`src/rtl/tsl1401_sequencer.sv`:
```
// tsl1401_sequencer
// Drives the CLK and SI pins of a TSL1401-class linear CCD sensor (CJMCU-1401 board).
// Each frame has PIXELS readout periods, one flush period and integ_clks integration periods.
// During readout it emits one ADC sample strobe per pixel, together with the pixel index.
// Every output is registered. The pin drivers can therefore be packed into IOB flops.
`timescale 1ns/1ps

module tsl1401_sequencer #(
   parameter int HALF_DIV = 100,   // master cycles per sensor-clock half period
   parameter int PIXELS   = 128,   // pixels per line
   parameter int INTEG_W  = 16     // width of integ_clks
) (
   input  logic                      master_clock,
   input  logic                      master_reset_n,
   input  logic                      start,
   input  logic                      continuous,
   input  logic [INTEG_W-1:0]        integ_clks,
   output logic                      cjmcu1401_clk,
   output logic                      cjmcu1401_si,
   output logic                      sample_strobe,
   output logic [$clog2(PIXELS)-1:0] pixel_index,
   output logic                      frame_start,
   output logic                      frame_done,
   output logic                      busy
);

   localparam int IDX_W  = $clog2(PIXELS);
   // A one-bit counter is kept even when HALF_DIV=1. In that case it simply stays at 0.
   localparam int HALF_W = (HALF_DIV > 1) ? $clog2(HALF_DIV) : 1;
   // This is the longest possible frame, PIXELS + 1 + (2^INTEG_W - 1) periods.
   // The period counter is sized so that it can never wrap.
   localparam longint FRAME_MAX = longint'(PIXELS) + (longint'(1) << INTEG_W);
   localparam int PER_W  = $clog2(FRAME_MAX + 1);

   localparam logic [HALF_W-1:0] HALF_LAST = HALF_W'(HALF_DIV - 1);
   localparam logic [PER_W-1:0]  PIX_P     = PER_W'(PIXELS);
   localparam logic [PER_W-1:0]  FLEN_BASE = PER_W'(PIXELS + 1);

   typedef enum logic {
      ST_IDLE  = 1'b0,
      ST_FRAME = 1'b1
   } state_t;

   // Sequencer state
   state_t             state_reg, state_next;
   logic [HALF_W-1:0]  half_cnt_reg, half_cnt_next;
   logic               phase_reg, phase_next;
   logic [PER_W-1:0]   period_reg, period_next;
   logic [PER_W-1:0]   frame_len_reg, frame_len_next;

   // Registered outputs
   logic               clk_reg, clk_next;
   logic               si_reg, si_next;
   logic               strobe_reg, strobe_next;
   logic [IDX_W-1:0]   index_reg, index_next;
   logic               fstart_reg, fstart_next;
   logic               fdone_reg, fdone_next;
   logic               busy_reg, busy_next;

   // Decode of the current position
   logic               half_end;
   logic               period_end;
   logic               frame_end;
   logic               frame_begin;
   logic               in_frame_next;
   logic               last_cycle_next;

   assign half_end   = (half_cnt_reg == HALF_LAST);
   assign period_end = half_end && phase_reg;
   assign frame_end  = (state_reg == ST_FRAME) && period_end &&
                       (period_reg == frame_len_reg - 1'b1);

   // Next-state logic. The outputs for the following cycle are decoded from the next state,
   // so each registered output lines up exactly with the state it describes.
   always_comb begin
      state_next      = state_reg;
      half_cnt_next   = half_cnt_reg;
      phase_next      = phase_reg;
      period_next     = period_reg;
      frame_len_next  = frame_len_reg;
      frame_begin     = 1'b0;
      in_frame_next   = 1'b0;
      last_cycle_next = 1'b0;
      clk_next        = 1'b0;
      si_next         = 1'b0;
      strobe_next     = 1'b0;
      index_next      = index_reg;
      fstart_next     = 1'b0;
      fdone_next      = 1'b0;
      busy_next       = 1'b0;

      case (state_reg)
         ST_IDLE: begin
            // start is honoured only here, so a pulse while busy has no effect
            if (start) begin
               state_next  = ST_FRAME;
               frame_begin = 1'b1;
            end
         end
         ST_FRAME: begin
            if (frame_end) begin
               // continuous is sampled only in the last cycle of the frame
               if (continuous) begin
                  frame_begin = 1'b1;
               end else begin
                  state_next    = ST_IDLE;
                  half_cnt_next = '0;
                  phase_next    = 1'b0;
                  period_next   = '0;
               end
            end else if (half_end) begin
               half_cnt_next = '0;
               if (phase_reg) begin
                  phase_next  = 1'b0;
                  period_next = period_reg + 1'b1;
               end else begin
                  phase_next  = 1'b1;
               end
            end else begin
               half_cnt_next = half_cnt_reg + 1'b1;
            end
         end
         default: begin
            state_next = ST_IDLE;
         end
      endcase

      // Every new frame begins at period 0, low half.
      // The frame length is latched here and holds for the whole frame.
      if (frame_begin) begin
         half_cnt_next  = '0;
         phase_next     = 1'b0;
         period_next    = '0;
         frame_len_next = FLEN_BASE + PER_W'(integ_clks);
      end

      in_frame_next   = (state_next == ST_FRAME);
      last_cycle_next = in_frame_next && phase_next && (half_cnt_next == HALF_LAST);

      clk_next    = in_frame_next && phase_next;
      // SI spans all of period 0 and falls together with CLK at the start of period 1
      si_next     = in_frame_next && (period_next == '0);
      // Sample in the last cycle of the high half, while AO has settled for this pixel
      strobe_next = last_cycle_next && (period_next < PIX_P);
      if (strobe_next) begin
         index_next = period_next[IDX_W-1:0];
      end
      fstart_next = frame_begin;
      fdone_next  = last_cycle_next && (period_next == frame_len_next - 1'b1);
      busy_next   = in_frame_next;
   end

   // State and output registers. Reset discards any partial frame immediately.
   always_ff @(posedge master_clock) begin
      if (!master_reset_n) begin
         state_reg     <= ST_IDLE;
         half_cnt_reg  <= '0;
         phase_reg     <= 1'b0;
         period_reg    <= '0;
         frame_len_reg <= '0;
         clk_reg       <= 1'b0;
         si_reg        <= 1'b0;
         strobe_reg    <= 1'b0;
         index_reg     <= '0;
         fstart_reg    <= 1'b0;
         fdone_reg     <= 1'b0;
         busy_reg      <= 1'b0;
      end else begin
         state_reg     <= state_next;
         half_cnt_reg  <= half_cnt_next;
         phase_reg     <= phase_next;
         period_reg    <= period_next;
         frame_len_reg <= frame_len_next;
         clk_reg       <= clk_next;
         si_reg        <= si_next;
         strobe_reg    <= strobe_next;
         index_reg     <= index_next;
         fstart_reg    <= fstart_next;
         fdone_reg     <= fdone_next;
         busy_reg      <= busy_next;
      end
   end

   assign cjmcu1401_clk = clk_reg;
   assign cjmcu1401_si  = si_reg;
   assign sample_strobe = strobe_reg;
   assign pixel_index   = index_reg;
   assign frame_start   = fstart_reg;
   assign frame_done    = fdone_reg;
   assign busy          = busy_reg;

endmodule

```
`config.mk`:
```
export PLATFORM = ihp-sg13g2
export DESIGN_NAME = tsl1401_sequencer
export DESIGN_NICKNAME = d
export VERILOG_FILES = /design/src/rtl/tsl1401_sequencer.sv
export SDC_FILE = /design/constraint.sdc
export NUM_CORES = 1
export LEC_CHECK = 0
export BUFFER_PORTS_ARGS = -buffer_cell sg13g2_buf_4
export CORE_MARGIN = 17
export CORE_UTILIZATION = 56
export DETAILED_ROUTE_END_ITERATION = 8
export PLACE_DENSITY_LB_ADDON = 0.2
export SLEW_MARGIN = 20
export SYNTH_ARGS = -nofsm -noshare
export SYNTH_HDL_FRONTEND = slang
export SYNTH_SLANG_ARGS = --single-unit
```
`constraint.sdc`:
```
create_clock -name master_clock -period 2.45 [get_ports master_clock]
set_input_delay 0.245 -clock master_clock [delete_from_list [all_inputs] [get_ports master_clock]]
set_output_delay 0.245 -clock master_clock [all_outputs]
set_load 0.05 [all_outputs]
```
# After elaboration in Yosys (flattened, before gate mapping)
# Cells that the tools add are included.
[totals]
ff_bits = 55
in_bits = 20
out_inout_bits = 13
elab_cells = 55
[classes]
addsub = 5
magnitude_cmp = 1
n_eq_ne = 4
mux = 24
n_bitwise = 1
reduce_logical = 9
[ops]
columns = ["operator", "count"]
rows = [
  ["17-bit two-way mux", 7],
  ["7-bit two-way mux", 5],
  ["17-bit == test", 2],
  ["17-bit by 1-bit subtractor with 17-bit output, second input constant", 2],
  ["17-bit by 1-bit adder with 17-bit output, second input constant", 1],
  ["8-bit by 16-bit adder with 17-bit output, first input constant", 1],
  ["17-bit zero test", 1],
  ["17-bit by 8-bit < comparator with 1-bit output, second input constant", 1],
  ["7-bit == test, second input constant", 2],
  ["1-bit two-way mux", 10],
  ["1-bit logical AND", 8],
  ["7-bit by 1-bit adder with 7-bit output, second input constant", 1],
  ["1-bit one-hot mux with 2 select lines", 2],
  ["1-bit inverter", 1],
]

# Logic depth before layout (Yosys ltp)
# Gate-level depths: netlist of the first run.
[logic_depth]
ltp_word = 10
mapped_depth = 19
ltp_nobuf = 12

# Worst setup path before layout of the first run
# OpenSTA, ideal clock, no wires.
[synth_timing]
path_type = "register to register"
start = "register frame_len_reg[1]"
end = "register index_reg[3], in the netlist pixel_index[3]"
arrival_ps = 2271
t_required_ps = 2325
path_slack_ps = 54
stages_incl_launch_ff = 18
n_path_buf = 5
synth_period_minus_slack_ps = 2396
path_cell_list = "dfrbpq_1 buf_8 or4_1 buf_8 nor4_2 mux2_1 o21ai_1 and3_2 and2_2 buf_8 or2_1 buf_8 nand4_1 a221oi_1 nand2_2 buf_4 or3_1 a21oi_2"
[synth_between]
elab_chain_len = 9
[synth_lines]
columns = ["element", "line_no", "source"]
rows = [
  ["start, declared", "49", "logic [PER_W-1:0] frame_len_reg, frame_len_next;"],
  ["start signal, assigned", "173", "frame_len_reg <= frame_len_next;"],
  ["17-bit by 1-bit subtractor with 17-bit output (*)", "71", "(period_reg == frame_len_reg - 1'b1);"],
  ["17-bit == test (*)", "71", ""],
  ["1-bit logical AND (*)", "70", "assign frame_end = (state_reg == ST_FRAME) && period_end &&"],
  ["parallel branches: the longest is 6 deep, another holds 17-bit by 8-bit < comparator with 1-bit output", "-", ""],
  ["end signal, assigned", "177", "index_reg <= index_next;"],
  ["end, declared", "55", "logic [IDX_W-1:0] index_reg, index_next;"],
]
# Every way passes the cells marked *.
# A chain may end at the register's enable or synchronous reset.

# Final worst setup path of the first run
[layout_timing]
start = "register frame_len_reg[3]"
end = "register fdone_reg, in the netlist frame_done"
[layout_between]
elab_chain_len = 9
[layout_lines]
columns = ["element", "line_no", "source"]
rows = [
  ["17-bit by 1-bit subtractor with 17-bit output", "71", ""],
  ["17-bit == test", "71", ""],
  ["1-bit logical AND", "70", ""],
  ["1-bit two-way mux or 7-bit two-way mux (tied branches)", "101", "if (frame_end) begin"],
  ["1-bit one-hot mux with 2 select lines (tied with other cells)", "92", "case (state_reg)"],
  ["17-bit two-way mux (tied with other cells)", "130", "if (frame_begin) begin"],
  ["17-bit by 1-bit subtractor with 17-bit output (tied with other cells)", "149", "fdone_next = last_cycle_next && (period_next == frame_len_next - 1'b1);"],
  ["17-bit == test or 1-bit logical AND (tied branches)", "149, 138", ""],
  ["1-bit logical AND (*)", "149", ""],
  ["end signal, assigned", "179", "fdone_reg <= fdone_next;"],
  ["end, declared", "57", "logic fdone_reg, fdone_next;"],
]
# Mark *: on every way between the ends. The rest lies on a longest branch, timed or not.

==> metrics.yaml, run 1 <==
status: "complete, but fails checks"
violations: "setup timing"
critPathRequiredTime_ps: 2590
synth.top_cells.by_area: "sg13g2_dfrbpq_1, sg13g2_xnor2_1, sg13g2_nor2_1"
vias: 4577
die-height_um: 156.4
n_tap_cell: 0
ctsRootBufferMaster: "sg13g2_buf_4"
drt-total-wl_mm: 18.15
detailroute.wirelength.metal4_mm: 1.455
timing.max_cap.violations: 0
multiInputGateArea_um2: 5064
insertedDiodeCount: 0
timing_hold_violations_final: 0
grt_setup_unrepaired: "yes"
timing.final.max_slew_violations: 0
overflow: 0
die-area_um2: 24460
route.antenna.remaining_nets: 0
setup_viol: 7
tritoncts: "built"
synth_warnings: 1
fanout_violations: 0
drc_errors: 0
critPathMaxFanout: 8
finalPower_uw: 1939
totalNegativeSetupSlack_ps: -293.9
post_synth_num_cell_types: 36
effective_utilization_at_floorplan_pct: 58.72
cts-htree-levels: 3
synth.yosys.seq_area_share_pct: 32.12
globalRouteTotalUtil_pct: 10.20
syn_area_per_cell_um2: 13.78
timing_worst_setup_path_type: "flip-flop to flip-flop"
yosysTopAreaCell: "sg13g2_dfrbpq_1"
wl_metal3_mm: 7.690
area_growth_syn_to_layout_pct: 15.10
fmax_mhz: 389.2
num-fill-cells: 761
hpwlAfterDp_mm: 14.59
final_nets: 762
row_count: 31
worst_setup_path_start_kind: "flip-flop"
worst_setup_hold_path_clk_slew_ps: 60
fin_cells: 741
placedCellCount: 721
layout.area.seq_um2: 2696
route.detailed.vias_per_inst: 6.177
metal2Wirelength_mm: 8.980
synthDominantCellAreaShare_pct: 32.12
maximum_vdd_ir_drop_v: 0.004330
ys_ff_latch: 55
cts-buffers-inserted: 9
core_region_area_um2: 14290
total_leakage_power_uw: 0.3301
timing.slew.headroom_pct: 83.92
most-common-layout-cells: "sg13g2_nor2_1, sg13g2_buf_1, sg13g2_tiehi, sg13g2_dfrbpq_1, sg13g2_nand2_1"
post_synth_instance_area_um2: 8390
ioPinCount: 33
grt_max_degree: 9
period_utilisation_layout_pct: 104.9
floorplan.die.width_um: 156.4
wl_per_cell_um: 24.49
antenna_found_initial: 0
period_minus_slack_ps: 2570
first_iter_violations: 362
number_of_detailed_route_iterations_in_the_first_pass: 5
min-delay-path-class: "input pin to flip-flop"
worst_pin_slew_ps: 403.3
final_common_cell: "sg13g2_nor2_1"
worst-endpoint-arrival_ps: 2710
worst_slack_ps: -119.6
numPortBuffers: 32
share_of_cells_above_drive_strength_1_pct: 11.61
post_route_clock_skew_ps: 14.22
place_congestion: 0.5067
clock_sinks: 55
pwr_density_cell_nw_per_um2: 200.8
grt_first_pass_wirelength_mm: 28.43
clk-insertion-delay-late_ps: 250
first_global_vias: 4498
buffer_depth_of_the_longest_clock_path: 2
netlist_instances: 609
cp-end-kind: "flip-flop"
[cells in the mapped netlist, drive strengths merged]
cell and number:
nand2b 10, or4 4, dfrbpq 55, and2 15, a22oi 16, or2 13
mux2 21, a21o 9, nand3 25, nor3 22, a221oi 5, nand2 54
or3 10, xnor2 40, and4 10, tiehi 1, nor2b 14, and3 11
o21ai 26, a21oi 44, buf 58, nor4 12, nand3b 6, xor2 19
nand4 16, nor2 77, inv 16
[worst max-delay path: stages, from the launching register on]
cell,delay [ps]
sg13g2_dfrbpq_2,190
sg13g2_or4_1,210
sg13g2_buf_4,100
sg13g2_nor4_2,180
sg13g2_mux2_1,210
sg13g2_o21ai_1,160
sg13g2_and4_1,240
sg13g2_a21oi_2,110
sg13g2_buf_8,110
sg13g2_buf_1,100
sg13g2_o21ai_1,210
sg13g2_xor2_1,180
sg13g2_nand3_1,170
sg13g2_a22oi_1,140
sg13g2_and4_1,160
[area by class of cell]
type	count	share of cell area (%)
multi-input cells	479	52.44
clock buffers	9	1.353
tie cells	55	4.134
inverters	16	0.9019
flip-flops and latches	55	27.92
repair buffers	126	13.19
clock inverters	1	0.05637
[where the power goes]
group          total [uW]  internal, uW  switching, uW
sequential           1240          1230           10.5
clock                 337           137            200
combinational         357           153            204
total                1940          1520            414
[worst paths after layout]
path               startpoint          endpoint  slack [ps]  depth (start not counted)
max reg2reg  frame_len_reg[3]        frame_done        -120                         14
min            master_reset_n  frame_len_reg[8]         170                          2
min reg2reg    pixel_index[0]    pixel_index[0]         310                          2
max          frame_len_reg[3]        frame_done        -120                         14
[timing repair]
item | in CTS | in global routing
endpoints found under the setup margin | 1 | 10
pin swaps | 8 | 13
setup buffers | 4 | 6
gates resized for setup | 5 | 19
endpoints found under the hold margin | 0 | 0
hold buffers | 0 | 0
[routing by layer]
metal | GRT usage (%) | vias to the layer above | share of wire (%)
Metal3 | 15.69 | 223 | 42
Metal4 | 0.3723 | 2 | 8.0
Metal1 | - | 2335 | -
Metal5 | 0 | - | 0.13
Metal2 | 25.89 | 2017 | 49
[metrics by stage]
| stage | hold WS (ps) | util (%) | cell area (um^2) | setup WS (ps) |
|---|---|---|---|---|
| 2_1_floorplan | 304.5 | - | 8782 | 53.76 |
| 3_3_place_gp | 289.6 | 65.07 | 9297 | -151.4 |
| 3_5_place_dp | 300.0 | 65.07 | 9297 | -232.7 |
| 4_1_cts | 158.6 | 66.54 | 9506 | -82.70 |
| 5_1_grt | 143.7 | 67.59 | 9656 | -244.1 |
| 6_report | 170.2 | 67.59 | 9656 | -119.6 |
[cells by family after synthesis]
family / after synthesis / synth area share [%]
muxes: 21 / 4.542
buffers and inverters: 74 / 8.046
xor gates and xnor gates: 59 / 10.21
other: 1 / 0.08651
DFF: 55 / 32.12
and+or+nand+nor: 299 / 32.94
AOI/OAI and AO/OA: 100 / 12.06
Power figures use the tool's default switching activity.
==> run 2, diff against run 1 <==
--- a/config.mk
+++ b/config.mk
@@ -5,9 +5,10 @@
 export SDC_FILE = /design/constraint.sdc
 export NUM_CORES = 1
 export LEC_CHECK = 0
+export ABC_AREA = 1
 export BUFFER_PORTS_ARGS = -buffer_cell sg13g2_buf_4
 export CORE_MARGIN = 17
-export CORE_UTILIZATION = 56
+export CORE_UTILIZATION = 65
 export DETAILED_ROUTE_END_ITERATION = 8
 export PLACE_DENSITY_LB_ADDON = 0.2
 export SLEW_MARGIN = 20
==> constraint.sdc (replaced) <==
create_clock -name master_clock -period 3 [get_ports master_clock]
set_input_delay 0.3 -clock master_clock [delete_from_list [all_inputs] [get_ports master_clock]]
set_output_delay 0.3 -clock master_clock [all_outputs]
set_load 0.05 [all_outputs]
==> run 2 against run 1 <==
Compared with the run above: the run still ends with setup timing unresolved; register-to-register slack worse by 550 ps; critical path depth up 18; non-clock buffer count up 62; worst setup slack worse by 550 ps; sequential share of layout area down 0.98 points; area after synthesis down 5.2%; wire length about the same; via count up 13%; largest cell class unchanged; combinational power up 24%; clock power down 21%.
==> metrics.yaml, run 2 <==
status: "complete, but fails checks"
violations: "setup timing"
drc_errors: 0  # unchanged
insertedDiodeCount: 0  # unchanged
timing_worst_setup_path_type: "flip-flop to flip-flop"
hpwlAfterDp_mm: 14.62  # +0.23%
die-height_um: 144.6  # -7.5%
tritoncts: "built"
n_tap_cell: 0  # unchanged
timing.slew.headroom_pct: 91.19  # +7.3 points
buffer_depth_of_the_longest_clock_path: 2  # unchanged
vias: 5151  # +13%
ctsRootBufferMaster: "sg13g2_buf_4"
grt_max_degree: 9  # unchanged
finalPower_uw: 1747  # -9.9%
regToRegEndpoint: "frame_done"
placedInstanceArea_um2: 9673  # +4.0%
wl_per_cell_um: 20.04  # -18%
grt_first_pass_wirelength_mm: 28.45  # about the same
cp-end-kind: "flip-flop"
final_nets: 926  # +22%
ys_ff_latch: 55  # unchanged
worst_setup_path_start_kind: "flip-flop"
synth.top_cells.by_area: "sg13g2_dfrbpq_1, sg13g2_nand2_1, sg13g2_nor2_1"
reg2reg_slack_ps: -660  # -550 ps
detailroute.wirelength.metal4_mm: 1.513  # +4.0%
worst_pin_slew_ps: 221.0  # -182.3 ps
first_iter_violations: 512  # +41%
ioPinCount: 33  # unchanged
post_synth_instance_area_um2: 7954  # -5.2%
placedCellCount: 880  # +22%
fanout_violations: 0  # unchanged
overflow: 0  # unchanged
fin_area_um2: 10020  # +3.7%
critPathMaxFanout: 6  # -2
pwr_density_cell_nw_per_um2: 174.4  # -13%
worst-endpoint-arrival_ps: 3790  # +1080 ps
row_count: 28  # -9.7%
number_of_hold_buffers_added_after_cts: 0  # unchanged
clk-insertion-delay-late_ps: 240  # about the same
grt_setup_unrepaired: "yes"
fin_cells: 905  # +22%
area_growth_syn_to_layout_pct: 25.91
globalRouteTotalUtil_pct: 11.47  # +1.3 points
crit_path_end: "frame_done"
core_region_area_um2: 11630  # -19%
cts-htree-levels: 3  # unchanged
floorplan.die.width_um: 144.6  # -7.5%
synth_warnings: 1  # unchanged
drt-total-wl_mm: 18.14  # about the same
worst_slack_ps: -665.0  # -545.4 ps
finalCoreUtilization_pct: 86.09  # +18 points
cts-buffers-inserted: 9  # unchanged
final_common_cell: "sg13g2_buf_1"
timing.critical_path.mode_cell: "sg13g2_nand3_1"
period_minus_slack_ps: 3665  # +1095 ps
route.antenna.remaining_nets: 0  # unchanged
die-area_um2: 20910  # -14%
metal2Wirelength_mm: 9.335  # +4.0%
first_global_vias: 4749  # +5.6%
yosysTopAreaCell: "sg13g2_dfrbpq_1"
min-delay-path-class: "input pin to flip-flop"
post_synth_num_cell_types: 30  # -17%
clock_sinks: 55  # unchanged
timing.max_cap.violations: 0  # unchanged
numPortBuffers: 32  # unchanged
synthDominantCellAreaShare_pct: 33.87  # +1.8 points
maximum_vdd_ir_drop_v: 0.002037  # -53%
route.detailed.vias_per_inst: 5.692  # -7.9%
antenna_found_initial: 0  # unchanged
timing.final.max_slew_violations: 0  # unchanged
critPathRequiredTime_ps: 3120  # +530 ps
effective_utilization_at_floorplan_pct: 68.37  # +9.6 points
most-common-layout-cells: "sg13g2_buf_1, sg13g2_nand2_1, sg13g2_nor2_1, sg13g2_inv_1, sg13g2_nand3_1"
timing_hold_violations_final: 0  # unchanged
yosys_most_used_dff: "sg13g2_dfrbpq_1"
fmax_mhz: 272.9  # -30%
wl_metal3_mm: 7.254  # -5.7%
period_utilisation_layout_pct: 122.2  # +17 points
reg2regPathDepth: 32  # +18
worst_setup_hold_path_clk_slew_ps: 50  # about the same
total_leakage_power_uw: 0.1619  # -51%
synthTopCellsByCount: "sg13g2_nand2_1, sg13g2_nor2_1, sg13g2_inv_1, sg13g2_nand3_1, sg13g2_dfrbpq_1"
syn_area_per_cell_um2: 11.84  # -14%
setup_viol: 10  # +3
rr_startpoint: "frame_len_reg[0]"
share_of_cells_above_drive_strength_1_pct: 9.945  # -1.7 points
netlist_instances: 672  # +10%
synth_most_common_cell: "sg13g2_nand2_1"
cpMaxStageDelayCell: "sg13g2_nand4_1"
place_congestion: 0.4994  # -1.4%
timing.critical_path.from: "frame_len_reg[0]"
number_of_detailed_route_iterations_in_the_first_pass: 5  # unchanged
post_route_clock_skew_ps: 9.972  # -4.250 ps
synth.yosys.seq_area_share_pct: 33.87  # +1.8 points
slowest_delay_ps: 200  # -40 ps
-- run 2: cell types whose count changed after synthesis, moves of 7 or more --
cell / change
sg13g2_a22oi_1: -15
sg13g2_and2_1: -11
sg13g2_and4_1: -9
sg13g2_buf_1: -23
sg13g2_inv_1: +73
sg13g2_mux2_1: -21
sg13g2_nand2_1: +71
sg13g2_nand3_1: +36
sg13g2_nor2_1: +31
sg13g2_nor4_1: -7
sg13g2_o21ai_1: +8
sg13g2_or2_1: -13
sg13g2_or3_1: -10
sg13g2_xor2_1: -11
-- run 2: cell type report --
type / count / area, um^2
sequential: 55 / 2698
tie: 55 / 399.2
clock buffer: 9 / 130.6
inverter: 90 / 493.5
multi-input combinational: 507 / 4639
timing repair buffer: 188 / 1649
fill: 445 / 1618
clock inverter: 1 / 5.443
-- run 2: routing by layer --
layer | up-vias | track usage, % | share of wire (%)
Metal4 | 12 | 0.7855 | 8.3
Metal5 | - | 0 | 0.20
Metal3 | 298 | 16.35 | 40
Metal2 | 2231 | 30.63 | 51
Metal1 | 2610 | - | -
-- run 2: logic make-up after synthesis --
logic type	Yosys count	share of synthesized area, %
xor+xnor	45	8.212
compound gates	74	8.645
buf+inv	109	8.508
flops	55	33.87
simple gates	388	40.67
other cells	1	0.09124
-- run 2: worst max-delay path: cells and delay by family (launching register included) --
family | cells | cell delay, ps
compound gates | 1 | 60
simple gates | 25 | 2740
buf+inv | 6 | 550
flops | 1 | 190
-- run 2: worst min-delay path by stage --
stage / startpoint / end / cells after the start
after global routing: master_reset_n / half_cnt_reg[5] / 2
after CTS: master_reset_n / half_cnt_reg[5] / 2
after floorplan: half_cnt_reg[0] / half_cnt_reg[0] / 3
after global placement: pixel_index[3] / pixel_index[3] / 2
final: master_reset_n / half_cnt_reg[5] / 2
after detailed placement: pixel_index[3] / pixel_index[3] / 2
-- run 2: per-stage QoR --
step / setup slack [ps] / hold slack, ps / setup TNS, ps
2_1_floorplan: -205.3 / 349.9 / -372.2
3_3_place_gp: -187.4 / 280.2 / -187.4
3_5_place_dp: -390.2 / 286.3 / -819.7
4_1_cts: -363.1 / 236.2 / -363.1
5_1_grt: -923.7 / 223.8 / -5049
6_report: -665.0 / 249.1 / -2988
-- run 2: power by group --
group | switching, uW | internal (uW) | total, uW
clock network | 155 | 112 | 267
registers | 14.6 | 1020 | 1040
logic | 257 | 185 | 442
-- run 2: what timing repair did --
| action | CTS | global route |
|---|---|---|
| resized for setup | 3 | 23 |
| setup endpoints to repair | 8 | 10 |
| setup buffers | 5 | 11 |
| cloned | 0 | 0 |
| pin swaps | 2 | 17 |
==> run 3, diff against run 2 <==
--- a/config.mk
+++ b/config.mk
@@ -10,7 +10,8 @@
 export CORE_MARGIN = 17
 export CORE_UTILIZATION = 65
 export DETAILED_ROUTE_END_ITERATION = 8
-export PLACE_DENSITY_LB_ADDON = 0.2
+export PLACE_DENSITY = 0.84
+export SKIP_LAST_GASP = 1
 export SLEW_MARGIN = 20
 export SYNTH_ARGS = -nofsm -noshare
 export SYNTH_HDL_FRONTEND = slang
==> run 3 against run 2 <==
Compared with the run above: the flow still finishes with violations (setup timing); first-iteration DRC count grew 1.8%; wire length up 11%; via count grew 5.0%.
==> metrics.yaml, run 3 (same netlist as run 2, synthesis figures left out) <==
status: "complete, but fails checks"
violations: "setup timing"
timing.max_cap.violations: 0  # unchanged
fanout_violations: 0  # unchanged
timing.slew.headroom_pct: 90.19  # -0.99 points
drc_errors: 0  # unchanged
timing_hold_violations_final: 0  # unchanged
critPathMaxFanout: 7  # +1
row_count: 28  # unchanged
timing.final.max_slew_violations: 0  # unchanged
worst_setup_path_start_kind: "flip-flop"
total_leakage_power_uw: 0.1506  # -7.0%
route.antenna.remaining_nets: 0  # unchanged
grt_setup_unrepaired: "yes"
number_of_detailed_route_iterations_in_the_first_pass: 5  # unchanged
slowest_delay_ps: 240  # +40 ps
wl_metal3_mm: 7.680  # +5.9%
final_common_cell: "sg13g2_buf_1"
timing_worst_setup_path_type: "flip-flop to flip-flop"
worst_setup_hold_path_clk_slew_ps: 60  # about the same
overflow: 0  # unchanged
worstHoldPathCells: 2  # unchanged
cp-end-kind: "flip-flop"
setup_viol: 8  # -2
detailroute.wirelength.metal4_mm: 2.506  # +66%
min-delay-path-class: "input pin to flip-flop"
place_congestion: 0.4873  # -2.4%
finalCoreUtilization_pct: 89.38  # +3.3 points
globalRouteTotalUtil_pct: 11.64  # +0.17 points
insertedDiodeCount: 0  # unchanged
hpwlAfterDp_mm: 14.64  # +0.12%
share_of_cells_above_drive_strength_1_pct: 12.26  # +2.3 points
die-area_um2: 20910  # unchanged
core_region_area_um2: 11630  # unchanged
grt_max_degree: 9  # unchanged
clk-insertion-delay-late_ps: 250  # about the same
holdWs_ps: 255.5  # +6.407 ps
die-height_um: 144.6  # unchanged
clock_sinks: 55  # unchanged
worst_slack_ps: -539.8  # +125.2 ps
maximum_vdd_ir_drop_v: 0.002923  # +44%
first_iter_violations: 521  # +1.8%
wp_depth: 25  # -22%
post_route_clock_skew_ps: 15.01  # +5.041 ps
final_nets: 943  # +1.8%
antenna_found_initial: 0  # unchanged
cts-buffers-inserted: 9  # unchanged
reg2regPathDepth: 25  # -22%
worst_pin_slew_ps: 245.9  # +24.89 ps
tritoncts: "built"
wl_per_cell_um: 21.76  # +8.6%
effective_utilization_at_floorplan_pct: 68.37  # unchanged
period_utilisation_layout_pct: 118.0  # -4.2 points
drt-total-wl_mm: 20.06  # +11%
floorplan.die.width_um: 144.6  # unchanged
buf_inv_on_cp: 2  # -4
top_signal_layer_used: "Metal5"
period_minus_slack_ps: 3540  # -125.2 ps
vias: 5407  # +5.0%
totalNegativeSetupSlack_ps: -1337  # +1651 ps
cts-htree-levels: 3  # unchanged
placement.setup.worst_slack_ps: -364.9  # +25.32 ps
route.detailed.vias_per_inst: 5.864  # +3.0%
buffer_depth_of_the_longest_clock_path: 2  # unchanged
most-common-layout-cells: "sg13g2_buf_1, sg13g2_nand2_1, sg13g2_nor2_1, sg13g2_inv_1, sg13g2_nand3_1"
fmax_mhz: 282.5  # +3.5%
ctsRootBufferMaster: "sg13g2_buf_4"
timing.critical_path.max_delay_family: "simple AND/OR/NAND/NOR gates"
n_tap_cell: 0  # unchanged
grt_first_pass_wirelength_mm: 29.04  # +2.1%
critPathRequiredTime_ps: 3130  # about the same
area_growth_syn_to_layout_pct: 30.73
ioPinCount: 33  # unchanged
numPortBuffers: 32  # unchanged
worst-endpoint-arrival_ps: 3670  # -120 ps
first_global_vias: 4901  # +3.2%
pwr_density_cell_nw_per_um2: 172.4  # -1.2%
cpMaxStageDelayCell: "sg13g2_nor3_2"
metal2Wirelength_mm: 9.793  # +4.9%
==> run 3: cell count changes in the layout (fill, tap and decap cells not counted), moves of 4 or more <==
| cell | before | now |
|---|---|---|
| sg13g2_nand2_2 | 11 | 21 |
| sg13g2_nand2_1 | 117 | 107 |
| sg13g2_nor3_2 | 6 | 10 |
| sg13g2_buf_8 | 1 | 7 |
| sg13g2_buf_2 | 16 | 7 |
| sg13g2_nor3_1 | 21 | 17 |
| sg13g2_buf_1 | 138 | 154 |
==> run 3: cell type report <==
class                           count  area (um^2)
Clock buffer                        9        130.6
Sequential cell                    55         2696
Timing Repair Buffer              205         1914
Inverter                           90        513.5
Tie cell                           55        399.2
Clock inverter                      1        5.443
Fill cell                         397         1236
Multi-Input combinational cell    507         4739
==> run 3: final timing paths <==
kind | from | end | slack [ps]
setup reg to reg | frame_len_reg[1] | frame_done | -540
hold reg to reg | pixel_index[5] | pixel_index[5] | 310
setup / recovery | frame_len_reg[1] | frame_done | -540
hold / removal | master_reset_n | half_cnt_reg[5] | 260
==> run 3: per-stage QoR <==
step | power [uW] | cells | cell area, um^2
detailed placement | 1468 | 892 | 9823
global placement | 1451 | 892 | 9823
CTS | 1736 | 903 | 9974
global route | 1864 | 922 | 10400
finish | 1793 | 922 | 10400
floorplan | 1303 | 726 | 8352
==> run 3: report_power, final <==
part           total [uW]  internal (uW)  switching (uW)
combinational         476            199             277
sequential           1040           1020            14.2
clock                 280            112             168
==> run 3: per-layer routing <==
metal	GRT usage, %	vias to the layer above
Metal1	-	2639
Metal2	30.57	2365
Metal3	17.02	390
Metal4	0.7637	13
Metal5	0	-
==> run 3: repair_timing <==
item                                    4_1_cts  5_1_grt
hold endpoints to repair                      0        0
setup buffers                                 1       19
gates resized for setup                       1       54
pin swaps                                     0       26
endpoints found under the setup margin        4       10
hold buffers                                  0        0
